$ cat config.mk
export PLATFORM = asap7
export DESIGN_NAME = turn_sequencer
export DESIGN_NICKNAME = d
export VERILOG_FILES = /design/src/rtl/flood_pkg.sv /design/src/rtl/board_scanner.sv /design/src/rtl/turn_sequencer.sv
export SDC_FILE = /design/constraint.sdc
export NUM_CORES = 1
export LEC_CHECK = 0
export ABC_AREA = 1
export BUFFER_PORTS_ARGS = -buffer_cell BUFx2_ASAP7_75t_R
export CAP_MARGIN = 20
export CORE_UTILIZATION = 50
export CORNER = TC
export CTS_BUF_LIST = BUFx16f_ASAP7_75t_R
export CTS_CLUSTER_DIAMETER = 8
export DETAILED_ROUTE_END_ITERATION = 10
export HOLD_SLACK_MARGIN = 5.0
export PLACE_DENSITY = 0.72
export SLEW_MARGIN = 20
export SYNTH_ARGS = -nofsm -noshare
export SYNTH_HDL_FRONTEND = slang
export SYNTH_SLANG_ARGS = --single-unit
$ cat constraint.sdc
# times in ps, capacitances in fF
create_clock -name CLOCK -period 1120 [get_ports CLOCK]
set_clock_uncertainty 15 [all_clocks]
set_input_delay 112 -clock CLOCK [delete_from_list [all_inputs] [get_ports CLOCK]]
set_output_delay 112 -clock CLOCK [all_outputs]
set_load 5 [all_outputs]
$ cat src/rtl/flood_pkg.sv
// Shared types and constants for the flood-fill turn sequencer.
package flood_pkg;

  localparam int MAX_SIZE = 26;
  localparam int COLOR_W  = 3;

  typedef enum logic [2:0] {
    S_IDLE,
    S_START,
    S_READY,
    S_ISSUE,
    S_FILL,
    S_SCAN,
    S_WON,
    S_LOST
  } state_t;

  // Move budget for a game: edge + 2*colors - 1. The caller truncates the
  // result to its counter width.
  function automatic logic [7:0] move_limit(logic [4:0] size, logic [3:0] colors);
    return {3'b000, size} + {3'b000, colors, 1'b0} - 8'd1;
  endfunction

endpackage

$ cat src/rtl/board_scanner.sv
// Row-major board address generator. Held at (0,0) while start is high,
// advances one cell per step, flags the last cell of a size x size board.
module board_scanner
  import flood_pkg::*;
#(
  parameter int MAX_SIZE = flood_pkg::MAX_SIZE
) (
  input  logic       CLOCK,
  input  logic       RESET_N,
  input  logic       start,
  input  logic       step,
  input  logic [4:0] size,
  output logic [4:0] row,
  output logic [4:0] col,
  output logic       last
);

  localparam logic [4:0] MAX_S = 5'(MAX_SIZE);

  logic [4:0] lim;

  // Oversized boards are clamped so the scan never runs past the array.
  always_comb begin
    lim  = ((size > MAX_S) ? MAX_S : size) - 5'd1;
    last = (row == lim) && (col == lim);
  end

  // Address register: restart at the corner, otherwise walk row-major.
  always_ff @(posedge CLOCK or negedge RESET_N) begin
    if (!RESET_N) begin
      row <= '0;
      col <= '0;
    end else if (start) begin
      row <= '0;
      col <= '0;
    end else if (step) begin
      if (col == lim) begin
        col <= '0;
        row <= row + 5'd1;
      end else begin
        col <= col + 5'd1;
      end
    end
  end

endmodule

$ cat src/rtl/turn_sequencer.sv
// Turn sequencer: starts a game, qualifies player presses, hands each move
// to the fill engine, then scans the board to decide win / loss / continue.
module turn_sequencer
  import flood_pkg::*;
#(
  parameter int MAX_SIZE = 26,
  parameter int MOVE_W   = 6
) (
  input  logic               CLOCK,
  input  logic               RESET_N,
  input  logic               NEW_GAME,
  input  logic [4:0]         SIZE,
  input  logic [3:0]         COLOR_NUM,
  input  logic               BTN_VALID,
  input  logic [2:0]         BTN_COLOR,
  output logic               BEGIN_GAME,
  input  logic               STARTED_GAME,
  output logic [2:0]         COLOR_SELECTED,
  output logic               COLOR_SEL_SIG,
  input  logic               CHANGING_COLOR,
  output logic [4:0]         SCAN_ROW,
  output logic [4:0]         SCAN_COL,
  input  logic [2:0]         SCAN_COLOR,
  output logic [MOVE_W-1:0]  MOVE_COUNT,
  output logic [MOVE_W-1:0]  MOVES_LEFT,
  output logic               GAME_WON,
  output logic               GAME_LOST,
  output logic               BUSY
);

  state_t              state, nxt;
  logic [4:0]          size_q;
  logic [3:0]          colors_q;
  logic [COLOR_W-1:0]  corner;
  logic [COLOR_W-1:0]  color_sel;
  logic [MOVE_W-1:0]   move_cnt, moves_left;
  logic                scan_first, scan_last, scan_start, scan_step, accept;
  logic                won_q, lost_q;

  // Scanner is held at the corner whenever the next state is not SCAN, so
  // READY always looks at (0,0) and an aborted scan restarts cleanly.
  board_scanner #(.MAX_SIZE(MAX_SIZE)) u_scan (
    .CLOCK   (CLOCK),
    .RESET_N (RESET_N),
    .start   (scan_start),
    .step    (scan_step),
    .size    (size_q),
    .row     (SCAN_ROW),
    .col     (SCAN_COL),
    .last    (scan_last)
  );

  // State register.
  always_ff @(posedge CLOCK or negedge RESET_N) begin
    if (!RESET_N) state <= S_IDLE;
    else          state <= nxt;
  end

  // Next-state and handshake outputs. NEW_GAME overrides everything.
  always_comb begin
    nxt        = state;
    accept     = 1'b0;
    scan_step  = 1'b0;
    BEGIN_GAME    = (state == S_START);
    COLOR_SEL_SIG = (state == S_ISSUE);
    BUSY = (state == S_START) || (state == S_ISSUE) ||
           (state == S_FILL)  || (state == S_SCAN);
    if (NEW_GAME) begin
      nxt = S_START;
    end else begin
      case (state)
        S_START: if (STARTED_GAME) nxt = S_READY;
        S_READY: begin
          if (BTN_VALID && ({1'b0, BTN_COLOR} < colors_q) && (BTN_COLOR != SCAN_COLOR)) begin
            accept = 1'b1;
            nxt    = S_ISSUE;
          end
        end
        S_ISSUE: if (CHANGING_COLOR)  nxt = S_FILL;
        S_FILL:  if (!CHANGING_COLOR) nxt = S_SCAN;
        S_SCAN: begin
          // First scan cycle only captures the corner colour.
          if (!scan_first) begin
            if (SCAN_COLOR != corner)
              nxt = (moves_left == '0) ? S_LOST : S_READY;
            else if (scan_last)
              nxt = S_WON;
            else
              scan_step = 1'b1;
          end
        end
        default: ;
      endcase
    end
    scan_start = (nxt != S_SCAN);
  end

  // Game setup, move counters and selected colour.
  always_ff @(posedge CLOCK or negedge RESET_N) begin
    if (!RESET_N) begin
      size_q     <= '0;
      colors_q   <= '0;
      move_cnt   <= '0;
      moves_left <= '0;
      color_sel  <= '0;
    end else if (NEW_GAME) begin
      size_q     <= SIZE;
      colors_q   <= COLOR_NUM;
      move_cnt   <= '0;
      moves_left <= MOVE_W'(move_limit(SIZE, COLOR_NUM));
      color_sel  <= '0;
    end else if (accept) begin
      color_sel <= BTN_COLOR;
      if (move_cnt != '1)   move_cnt   <= move_cnt + 1'b1;
      if (moves_left != '0) moves_left <= moves_left - 1'b1;
    end
  end

  // Scan bookkeeping: first-cycle flag and captured corner colour.
  always_ff @(posedge CLOCK or negedge RESET_N) begin
    if (!RESET_N) begin
      scan_first <= 1'b0;
      corner     <= '0;
    end else begin
      scan_first <= (nxt == S_SCAN) && (state != S_SCAN);
      if (state == S_SCAN && scan_first) corner <= SCAN_COLOR;
    end
  end

  // Registered result flags; they follow the terminal states, so they stay
  // set until NEW_GAME moves the FSM to START.
  always_ff @(posedge CLOCK or negedge RESET_N) begin
    if (!RESET_N) begin
      won_q  <= 1'b0;
      lost_q <= 1'b0;
    end else begin
      won_q  <= (nxt == S_WON);
      lost_q <= (nxt == S_LOST);
    end
  end

  assign COLOR_SELECTED = color_sel;
  assign MOVE_COUNT     = move_cnt;
  assign MOVES_LEFT     = moves_left;
  assign GAME_WON       = won_q;
  assign GAME_LOST      = lost_q;

endmodule

**After elaboration in Yosys (flattened, before gate mapping)**

Cells that the tools add are included.

- Add/sub/neg operators: 7
- Order comparisons: 2
- Equal/unequal tests: 15
- Mux-type cells: 33
- Reduce and logical (&&, ||, !) cells: 18

Operator list:

| operator | count |
|---|---|
| 6-bit 2-to-1 mux | 6 |
| 5-bit 2-to-1 mux | 7 |
| 3-bit 2-to-1 mux | 11 |
| 3-bit equality test (second input constant) | 5 |
| 3-bit one-hot mux with 5 select lines | 1 |
| 6-bit by 1-bit subtractor with 6-bit output (second input constant) | 2 |
| 5-bit by 1-bit adder with 5-bit output (second input constant) | 2 |
| 5-bit equality test | 2 |
| 2-bit nonzero test | 5 |
| 1-bit 2-to-1 mux | 8 |
| 5-bit by 5-bit adder with 6-bit output | 1 |
| 6-bit by 1-bit adder with 6-bit output (second input constant) | 1 |
| 3-bit by 2-bit equality test with 1-bit output (second input constant) | 2 |
| 6-bit logical NOT | 1 |
| 3-bit inequality test | 2 |
| 3-bit inequality test (second input constant) | 2 |
| 6-bit inequality test (second input constant) | 1 |
| 2-bit AND reduction | 3 |
| 6-bit nonzero test | 1 |
| 5-bit greater-than comparator (second input constant) | 1 |
| 1-bit logical AND | 5 |
| 5-bit by 1-bit subtractor with 5-bit output (second input constant) | 1 |
| 3-bit by 4-bit less-than comparator with 1-bit output | 1 |
| 3-bit by 1-bit equality test with 1-bit output (second input constant) | 1 |
| 1-bit logical OR | 3 |

- Register bits after elaboration: 43
- Logic and storage cells: 87

**Logic depth before layout (Yosys ltp)**

Gate-level depths: netlist of run 1.

- Word-level depth: 13
- Gate-level depth with buffers: 17
- Mapped depth without buffers: 16

**By module**

From an unflattened synthesis of run 1, not the netlist that was laid out.

- Cells, all modules: 366
- Area total of the unflattened synthesis: 49.762 um^2

Modules (own cells, without submodules):

| module | instances | cells each | area an instance (um^2) |
|---|---|---|---|
| turn_sequencer | 1 | 239 | 32.630 |
| board_scanner | 1 | 127 | 17.132 |

**Worst setup path after synthesis of run 1**

No wires, ideal clock.

- Kind: register -> register
- From: reg size_q[0]
- To: reg u_scan.col[1]
- Setup time: 25.5 ps
- Arrival: 389.5 ps
- Data required time: 1,079.5 ps
- Setup slack: 690.0 ps
- Stages on the path, launching flop included: 14
- Cell sequence: DFFASRHQNx1 -> BUFx6f -> OAI21x1 -> AOI21x1 -> XOR2x2 -> NOR2x2 -> NAND3x2 -> NOR2x1 -> OAI21x1 -> AOI21x1 -> OAI21x1 -> NOR2x2 -> AND2x2 -> OAI21x1

- Word-level cells in the longest chain between the ends: 12
- Elaborated cells on any way between the ends: 21

RTL lines:

| what | line | source |
|---|---|---|
| start: declaration | turn_sequencer.sv:32 | `logic [4:0] size_q;` |
| start signal: assignment | turn_sequencer.sv:101 | `size_q <= '0;` |
| start signal: assignment | turn_sequencer.sv:107 | `size_q <= SIZE;` |
| 5-bit greater-than comparator | board_scanner.sv:24 | `lim = ((size > MAX_S) ? MAX_S : size) - 5'd1;` |
| 5-bit 2-to-1 mux * | board_scanner.sv:24 |  |
| 5-bit by 1-bit subtractor with 5-bit output * | board_scanner.sv:24 |  |
| 5-bit equality test, on equally long branches | board_scanner.sv:25, board_scanner.sv:37 |  |
| 1-bit logical AND | board_scanner.sv:25 | `last = (row == lim) && (col == lim);` |
| 3-bit 2-to-1 mux | turn_sequencer.sv:86 | `else if (scan_last)` |
| 3-bit 2-to-1 mux | turn_sequencer.sv:84 | `if (SCAN_COLOR != corner)` |
| 3-bit 2-to-1 mux | turn_sequencer.sv:83 | `if (!scan_first) begin` |
| 3-bit one-hot mux with 5 select lines | turn_sequencer.sv:71 | `case (state)` |
| 3-bit 2-to-1 mux | turn_sequencer.sv:68 | `if (NEW_GAME) begin` |
| 3-bit inequality test | turn_sequencer.sv:95 | `scan_start = (nxt != S_SCAN);` |
| 5-bit 2-to-1 mux or 2-bit nonzero test (tied branches) | -- |  |
| end signal: assignment | board_scanner.sv:41 | `col <= col + 5'd1;` |
| end: declaration | board_scanner.sv:14 | `output logic [4:0] col,` |

Every way passes the cells marked *; elsewhere a longest branch is shown, timed or not. The select of a mux whose other input is x is not followed.
A chain may end at the register's enable or synchronous reset.

**Worst setup path in the final report of run 1**

- From: reg size_q[2]
- To: reg u_scan.row[2]

- Word-level cells in the longest chain between the ends: 13
- Elaborated cells on any way between the ends: 21

RTL lines:

| what | line | source |
|---|---|---|
| 5-bit greater-than comparator | board_scanner.sv:24 |  |
| 5-bit 2-to-1 mux * | board_scanner.sv:24 |  |
| 5-bit by 1-bit subtractor with 5-bit output * | board_scanner.sv:24 |  |
| 5-bit equality test, on equally long branches | board_scanner.sv:25, board_scanner.sv:37 |  |
| 1-bit logical AND | board_scanner.sv:25 |  |
| 3-bit 2-to-1 mux | turn_sequencer.sv:86 |  |
| 3-bit 2-to-1 mux | turn_sequencer.sv:84 |  |
| 3-bit 2-to-1 mux | turn_sequencer.sv:83 |  |
| 3-bit one-hot mux with 5 select lines | turn_sequencer.sv:71 |  |
| 3-bit 2-to-1 mux | turn_sequencer.sv:68 |  |
| 3-bit inequality test | turn_sequencer.sv:95 |  |
| 2-bit nonzero test (no source line) | -- |  |
| 2-bit AND reduction (no source line) | -- |  |
| end signal: assignment | board_scanner.sv:39 | `row <= row + 5'd1;` |
| end: declaration | board_scanner.sv:13 | `output logic [4:0] row,` |

Every way passes the cells marked *; elsewhere a longest branch is shown, timed or not.

==> results.json, run 1 <==
{
  "synth-seq-cells": 43,
  "placedCellCount": 508,
  "cts_resized": 0,
  "grt_use_total_pct": 7.71,
  "clock-sinks": 43,
  "cts_setup_buffers": 0,
  "crit_family": "simple AND/OR/NAND/NOR gates",
  "core-area_sq_um": 91.9,
  "die_h_microns": 11.8,
  "cp_slowest_cell": "DFFASRHQNx1",
  "portBuffers": 50,
  "synth_top_area_cell": "DFFASRHQNx1",
  "synthFlopType": "DFFASRHQNx1",
  "dpl.hpwl_microns": 677,
  "yosysWarnings": 1,
  "start_kind": "flop",
  "die_w_microns": 11.8,
  "async_flop_share_pct": 100,
  "initial_utilization_pct": 52.1,
  "routed_wl_microns": 828,
  "fin_ws_ps": 591,
  "crit_path_frequent_cell": "OAI21x1",
  "crit_type": "flop to flop",
  "period_share_pct": 47.2,
  "outcome": "complete, no violations",
  "whs_ps": 50.8,
  "grt_max_degree": 44,
  "synth.distinct_cells": 36,
  "via_per_inst": 6.23,
  "vias": 3211,
  "finalPower_mw": 0.174,
  "cts_tree": "built",
  "cts_buffers": 5,
  "antenna_cells": 0,
  "dpl_cell_area_sq_um": 54.3,
  "leakage_nw": 38.7,
  "worst_setup_path_end_kind": "flop",
  "clk_pin_slew_ps": 13,
  "dp_slack_ps": 591,
  "route.detailed.drc": 0,
  "tightest_slew_ps": 193,
  "insertion_delay_ps": 41,
  "synth.most_common_cell": "INVx1",
  "setup_tns_ps": 0,
  "slowest_delay_ps": 95,
  "fmax_ghz": 1.89,
  "finalSetupViolations": 0,
  "htreeDepth": 2,
  "crit_chain": "NAND3x2 -> NOR3x1 -> NOR3x1 -> NOR2x2 -> NAND3x2 -> NOR2x1 -> OAI21x1 -> AOI21x1 -> OAI21x1 -> NOR2x2 -> OAI21x1 -> NAND2x1 -> NAND2x1",
  "relSlewSlack_pct": 39.6,
  "final_util_pct": 61.0,
  "drtAntennaViolNets": 0,
  "drt_iter0_markers": 67,
  "grt_pass1_vias": 3104,
  "final_layout_size_suffix_gt1_share_pct": 27.2,
  "dieArea_sq_um": 139,
  "design_area_sq_um": 56.0,
  "hold_viol": 0,
  "syn-instance-count": 355,
  "path_buf_inv": 0,
  "instances_no_fill": 515,
  "critical_path_arrival_ps": 534,
  "clock_path_buffers": 2,
  "critical_path_required_ps": 1125,
  "yosysSeqAreaShare_pct": 34.1,
  "cts-root-buf": "BUFx16f",
  "area_delta_synth_final_pct": 17.1,
  "grt_pass1_wl_microns": 1400,
  "yosys.area.top_type_share_pct": 34.1,
  "cap_violations": 0,
  "synth.area.top_cells": "DFFASRHQNx1, NOR2x1, XOR2x2",
  "wire_per_inst_microns": 1.61,
  "syn_area_sq_um": 47.8,
  "rows": 35,
  "final_nets": 469,
  "holdCritPathClass": "flop to flop",
  "fin_crit_ps": 529,
  "gr-total-overflow": 0,
  "slew_violations": 0,
  "gp_congestion": 0.542,
  "postCtsHoldBufs": 0,
  "dr.pass1.iters": 4,
  "fillCellCount": 525,
  "power_density_nw_per_um2": 3110,
  "ir_drop_mv": 1.06,
  "grt_setup_unrepaired": "no",
  "boundaryPins": 51,
  "syn_avg_cell_area_sq_um": 0.135,
  "synth_commonest_cells": "INVx1, DFFASRHQNx1, NOR2x1",
  "crit_fanout": 12
}
-- worst paths after layout --
path / cells after the start / to / start / slack [ps]
worst max-delay path: 13 / u_scan.row[2] / size_q[2] / 591
worst min-delay path: 1 / MOVE_COUNT[4] / MOVE_COUNT[4] / 51
worst max register to register: 13 / u_scan.row[2] / size_q[2] / 591
worst min register to register: 1 / MOVE_COUNT[4] / MOVE_COUNT[4] / 51
max in group asynchronous: 1 / scan_first / RESET_N / 958
min in group asynchronous: 1 / u_scan.col[3] / RESET_N / 91
-- state kept, by name, summed over array words and instances (netlist names) --
signal and count:
MOVES_LEFT 6, GAME_LOST 1, corner 3, scan_first 1
u_scan.col 5, colors_q 4, state 3, COLOR_SELECTED 3
GAME_WON 1, size_q 5, u_scan.row 5, MOVE_COUNT 6
-- logic make-up after synthesis --
| family | after synthesis | synth area share [%] |
|---|---|---|
| AND/OR/NAND/NOR | 133 | 29.3 |
| AO/OA/AOI/OAI | 81 | 19.1 |
| buffers and inverters | 70 | 8.08 |
| flip-flops | 43 | 34.1 |
| XOR/XNOR | 24 | 8.05 |
| adder cells (fa/ha/maj) | 3 | 1.28 |
| other | 1 | 0.0915 |
-- final cells by class --
type                            instances  area, sq um  share of cell area (%)
Clock buffer                            5         1.60                    2.86
Multi-Input combinational cell        241         27.6                    49.3
Timing Repair Buffer                   50         3.65                    6.51
Clock inverter                          2        0.160                   0.286
Tap cell                               70         2.04                    3.64
Tie cell                               43         1.88                    3.36
Sequential cell                        43         16.3                    29.1
Inverter                               61         2.77                    4.95
-- layout by cell type (no fill, tap or decap), types with 3 or more instances in the layout --
master and n:
NOR3x1 8, OR2x2 3, DFFASRHQNx1 43, OAI21x1 21
AND3x1 19, AO22x1 5, AO21x1 25, NAND3x1 11
OA21x2 6, AOI211x1 4, NAND2x1 28, BUFx16f 5
NOR2x2 7, INVx2 5, TIEHIx1 43, AOI21x1 13
INVx1 55, XOR2x2 17, XNOR2x2 7, FAx1 3
BUFx2 50, NOR2x1 37, AND2x2 12
-- power breakdown --
part | switching (mW) | internal (mW)
Sequential | 0.00829 | 0.0399
Clock | 0.0184 | 0.0316
Combinational | 0.0483 | 0.0275
-- routing by layer --
metal / vias to the layer above / routed length, microns / global-route usage, %
M7: - / 0 / 0
M2: 1762 / 319 / 18.0
M1: 1269 / - / -
M6: 0 / 0 / 0
M5: 0 / 21 / 1.72
M3: 157 / 408 / 15.2
M4: 23 / 78 / 2.81
(Power assumes the default switching activity.)
==> run 2: changes to the inputs <==
clock period = 507 ps   (was 1120 ps; I/O delays follow)
==> run 2 against run 1 <==
Against the previous run: sequential cell count did not move; utilization increased by 0.51 points; non-clock buffer count rose by 5; die area unchanged; total power grew 120%; fmax grew 11%; critical path type unchanged; clock power grew 120%; critical path depth stayed put; combinational power is 130% higher; sequential share of layout area down 0.24 points; register-to-register slack worse by 560 ps; sequential power up 120%.
==> results.json, run 2 (synthesis gave the netlist of run 1 again) <==
{
  "cts_resized": 0,
  "fin_crit_ps": 476,
  "insertion_delay_ps": 41,
  "placedCellCount": 513,
  "slowest_delay_ps": 95,
  "clock_path_buffers": 2,
  "wire_per_inst_microns": 1.67,
  "clk_pin_slew_ps": 12,
  "postCtsHoldBufs": 0,
  "grt_setup_unrepaired": "no",
  "cap_violations": 0,
  "rows": 35,
  "layout_common_cells": "INVx1, BUFx2, DFFASRHQNx1, TIEHIx1, NOR2x1",
  "critical_path_required_ps": 513,
  "final_util_pct": 61.5,
  "grt_pass1_wl_microns": 1450,
  "start_kind": "flop",
  "leakage_nw": 39.5,
  "cp.depth": 13,
  "drt_iter0_markers": 50,
  "route.detailed.drc": 0,
  "whs_ps": 19.4,
  "dpl.hpwl_microns": 701,
  "relSlewSlack_pct": 39.4,
  "crit_path_frequent_cell": "NAND2x1",
  "cts_buffers": 5,
  "outcome": "complete, no violations",
  "fillCellCount": 530,
  "area_delta_synth_final_pct": 18.1,
  "cts_setup_buffers": 0,
  "htreeDepth": 2,
  "final_layout_size_suffix_gt1_share_pct": 27.9,
  "critical_path_arrival_ps": 482,
  "cp_slowest_cell": "DFFASRHQNx1",
  "antenna_cells": 0,
  "hold_viol": 0,
  "crit_type": "flop to flop",
  "dieArea_sq_um": 139,
  "core-area_sq_um": 91.9,
  "ff_latch_area_sq_um": 16.3,
  "min_delay_path_depth": 2,
  "die_h_microns": 11.8,
  "multi_input_area_sq_um": 27.6,
  "worst_setup_path_end_kind": "flop",
  "fmax_ghz": 2.10,
  "vias": 3253,
  "via_per_inst": 6.24,
  "grt_use_total_pct": 8.03,
  "boundaryPins": 51,
  "crit_chain": "NAND3x2 -> NOR3x1 -> NOR2x1 -> XOR2x2 -> NAND2x1 -> NOR2x1 -> NAND2x1 -> AOI21x1 -> OAI21x1 -> NAND2x2 -> AOI211x1 -> NAND2x1 -> NAND2x1",
  "cts_tree": "built",
  "clock-sinks": 43,
  "ir_drop_mv": 2.27,
  "portBuffers": 50,
  "cts-root-buf": "BUFx16f",
  "initial_utilization_pct": 52.1,
  "crit_fanout": 7,
  "grt_max_degree": 44,
  "crit_family": "simple AND/OR/NAND/NOR gates",
  "r2r_slack_ps": 31,
  "dr.pass1.iters": 3,
  "final_common_cell": "INVx1",
  "drtAntennaViolNets": 0,
  "finalSetupViolations": 0,
  "routed_wl_microns": 868,
  "tightest_slew_ps": 194,
  "die_w_microns": 11.8,
  "final_nets": 474,
  "power_density_nw_per_um2": 6900,
  "slew_violations": 0,
  "reg2reg_depth": 13,
  "holdCritPathClass": "input pin to flop",
  "instances_no_fill": 521,
  "gp_congestion": 0.554,
  "grt_pass1_vias": 3134,
  "gr-total-overflow": 0,
  "path_buf_inv": 0,
  "period_share_pct": 94.0,
  "setup_tns_ps": 0
}
run 2: cell types whose count changed in the layout (fill, tap and decap cells not counted), sizes merged:
cell,delta
INV,+1
BUF,+5
run 2: worst paths after layout:
kind                                from       endpoint
setup / recovery               size_q[2]  u_scan.row[4]
min in group asynchronous        RESET_N  u_scan.col[4]
setup reg to reg               size_q[2]  u_scan.row[4]
max in group asynchronous        RESET_N  MOVE_COUNT[1]
hold reg to reg            MOVE_COUNT[4]  MOVE_COUNT[4]
hold / removal              COLOR_NUM[2]    colors_q[2]
run 2: power breakdown:
group / switching (mW) / total, mW / leakage, nW / internal, mW
logic: 0.108 / 0.171 / 30.0 / 0.0630
clock network: 0.0414 / 0.111 / 2.74 / 0.0699
registers: 0.0184 / 0.107 / 6.72 / 0.0883
run 2: final cells by class:
cell class	count	area share (%)
Sequential cell	43	28.9
Timing Repair Buffer	55	7.23
Clock buffer	5	2.84
Tie cell	43	3.33
Multi-Input combinational cell	241	48.9
Inverter	61	4.90
Clock inverter	3	0.336
Tap cell	70	3.61
run 2: metrics by stage:
| step | area [sq um] | setup slack [ps] | power (mW) |
|---|---|---|---|
| floorplan | 49.7 | 77.0 | 0.251 |
| global placement | 54.7 | 36.1 | 0.277 |
| detailed placement | 54.7 | 25.3 | 0.279 |
| CTS | 56.5 | 28.4 | 0.390 |
| global route | 56.5 | 12.7 | 0.402 |
| finish | 56.5 | 30.6 | 0.389 |
run 2: worst register-to-register path, stage by stage, from the launching register on:
cell         delay (ps)
DFFASRHQNx1          95
NAND3x2              56
NOR3x1               31
NOR2x1               18
XOR2x2               33
NAND2x1              14
NOR2x1               13
NAND2x1              22
AOI21x1              14
OAI21x1              26
NAND2x2              29
AOI211x1             53
NAND2x1              21
NAND2x1              17
run 2: layer usage:
layer  track usage, %  vias to the layer above  wire length (microns)
M7                  0                        -                      0
M2               18.5                     1780                    345
M1                  -                     1280                      -
M4               2.51                       27                     73
M6                  0                        0                      0
M3               16.2                      166                    423
M5               2.00                        0                     26
==> run 3: changes to the inputs <==
ABC_AREA = unset   (was 1)
PLACE_DENSITY = 0.73   (was 0.72)
==> run 3 against run 2 <==
Against the previous run: sequential power fell by 22%; largest cell class unchanged; setup slack gained 17 ps; global-route usage is 0.10 points lower; critical endpoint is now u_scan.row[0]; critical path type unchanged; critical path depth shrank 5; synthesized cell count decreased by 10%; hold slack improved by 0.73 ps; total power down 31%.
==> results.json, run 3 <==
{
  "antenna_cells": 0,
  "whs_ps": 20.1,
  "cts_resized": 0,
  "clock-sinks": 43,
  "ff_latch_area_sq_um": 16.3,
  "p_clk_share_pct": 40.6,
  "yosys.area.top_type_share_pct": 37.4,
  "critical_path_arrival_ps": 477,
  "start_kind": "flop",
  "finalSetupViolations": 0,
  "final_common_cell": "BUFx2",
  "dpl.hpwl_microns": 634,
  "design_area_sq_um": 51.7,
  "power_switching_mw": 0.0898,
  "yosysSeqAreaShare_pct": 37.4,
  "p_int_mw": 0.180,
  "final_nets": 430,
  "drt_iter0_markers": 100,
  "yosysWarnings": 1,
  "synth.area.top_cells": "DFFASRHQNx1, XNOR2x2, AND3x1",
  "crit_fanout": 15,
  "synthFlopType": "DFFASRHQNx1",
  "hp-start": "COLOR_NUM[2]",
  "clk_pin_slew_ps": 11,
  "power_density_nw_per_um2": 5220,
  "seq_power_share_pct": 31.1,
  "routed_wl_microns": 796,
  "insertion_delay_ps": 40,
  "whs_endpoint": "colors_q[2]",
  "instances_no_fill": 475,
  "rows": 34,
  "clock_path_buffers": 2,
  "grt_max_degree": 44,
  "period_share_pct": 90.7,
  "fmax_ghz": 2.17,
  "reg2reg_depth": 8,
  "hold_viol": 0,
  "drtAntennaViolNets": 0,
  "async_flop_share_pct": 100,
  "cap_violations": 0,
  "area_delta_synth_final_pct": 18.7,
  "slew_violations": 0,
  "via_per_inst": 6.56,
  "wire_per_inst_microns": 1.68,
  "dr.pass1.iters": 3,
  "r2r_slack_ps": 47,
  "syn_avg_cell_area_sq_um": 0.137,
  "ir_drop_mv": 2.03,
  "dieArea_sq_um": 128,
  "die_w_microns": 11.3,
  "relSlewSlack_pct": 37.9,
  "grt_pass1_wl_microns": 1310,
  "combPwrFrac_pct": 28.3,
  "multi_input_area_sq_um": 24.3,
  "placedCellCount": 467,
  "slowest_delay_ps": 88,
  "cts_buffers": 5,
  "grt_setup_unrepaired": "no",
  "worst_setup_path_end_kind": "flop",
  "synth_commonest_cells": "DFFASRHQNx1, INVx1, AND3x1",
  "htreeDepth": 2,
  "critical_path_required_ps": 525,
  "syn-instance-count": 318,
  "cts-root-buf": "BUFx16f",
  "setup_tns_ps": 0,
  "reg2reg_to": "u_scan.row[0]",
  "crit_type": "flop to flop",
  "fin_crit_ps": 460,
  "initial_utilization_pct": 51.1,
  "syn_area_sq_um": 43.5,
  "die_h_microns": 11.3,
  "synth-seq-cells": 43,
  "postCtsHoldBufs": 0,
  "synth.distinct_cells": 34,
  "finalPower_mw": 0.270,
  "gr-total-overflow": 0,
  "dpl_cell_area_sq_um": 49.9,
  "cts_tree": "built",
  "grt_pass1_vias": 2916,
  "layout_common_cells": "BUFx2, DFFASRHQNx1, TIEHIx1",
  "outcome": "complete, no violations",
  "leakage_nw": 37.4,
  "route.detailed.drc": 0,
  "core-area_sq_um": 85.3,
  "gp_congestion": 0.562,
  "boundaryPins": 51,
  "cts_setup_buffers": 0,
  "vias": 3115,
  "synth_top_area_cell": "DFFASRHQNx1",
  "tightest_slew_ps": 199,
  "crit_chain": "AOI211x1 -> OA21x2 -> OR5x1 -> OR5x1 -> OA31x2 -> OA21x2 -> OA211x2 -> AO21x1",
  "grt_use_total_pct": 7.93,
  "fillCellCount": 469,
  "portBuffers": 50,
  "rr_startpoint": "size_q[2]",
  "synth.most_common_cell": "DFFASRHQNx1",
  "holdCritPathClass": "input pin to flop",
  "swShare_pct": 33.3,
  "final_layout_size_suffix_gt1_share_pct": 35.4,
  "startpoint": "size_q[2]",
  "min_delay_path_depth": 2,
  "cp_slowest_cell": "DFFASRHQNx1"
}
==> run 3: cell type report <==
cell class,count,area share [%]
timing repair buffer,51,7.22
clock buffer,5,3.10
tie,43,3.64
sequential,43,31.5
inverter,38,3.22
multi-input combinational,224,47.1
tap,68,3.84
clock inverter,3,0.367
==> run 3: power groups by stage <==
stage          registers (mW)  logic (mW)  clock network (mW)
6_report               0.0839      0.0764               0.110
3_3_place_gp           0.0848      0.0758                   0
3_5_place_dp           0.0851      0.0764                   0
4_1_cts                0.0839      0.0766               0.111
2_1_floorplan          0.0814      0.0662                   0
5_1_grt                0.0845      0.0800               0.114
==> run 3: routing by layer <==
layer	vias up	global-route usage [%]	wire length (microns)
M6	0	0	0
M5	0	2.80	34
M7	-	0	0
M1	1200	-	-
M4	36	2.18	67
M3	166	15.1	375
M2	1713	18.9	318
==> run 3: logic make-up after synthesis <==
family | synth area share (%)
other | 0.100
adders and majority gates | 1.41
buffers and inverters | 6.56
DFF | 37.4
and+or+nand+nor | 27.2
AOI/OAI and AO/OA | 17.7
xor gates and xnor gates | 9.58
==> run 3: stage by stage <==
step	worst slack, ps	utilization (%)
floorplan	102	-
global placement	60.5	58.5
detailed placement	51.4	58.5
CTS	49.6	60.6
global route	33.5	60.6
finish	47.2	60.6
==> run 3: worst max path at each step <==
| stage | endpoint | slack [ps] | depth (start not counted) |
|---|---|---|---|
| floorplan | u_scan.col[1] | 102 | 11 |
| CTS | u_scan.row[0] | 50 | 8 |
| global placement | u_scan.row[0] | 61 | 8 |
| global route | u_scan.row[0] | 34 | 8 |
| finish | u_scan.row[0] | 47 | 8 |
| detailed placement | u_scan.row[0] | 51 | 8 |
==> run 3: critical path, delay by kind of cell (launching register included) <==
family	cells	cell delay [ps]
compound gates	6	234
simple gates	2	113
flops	1	88
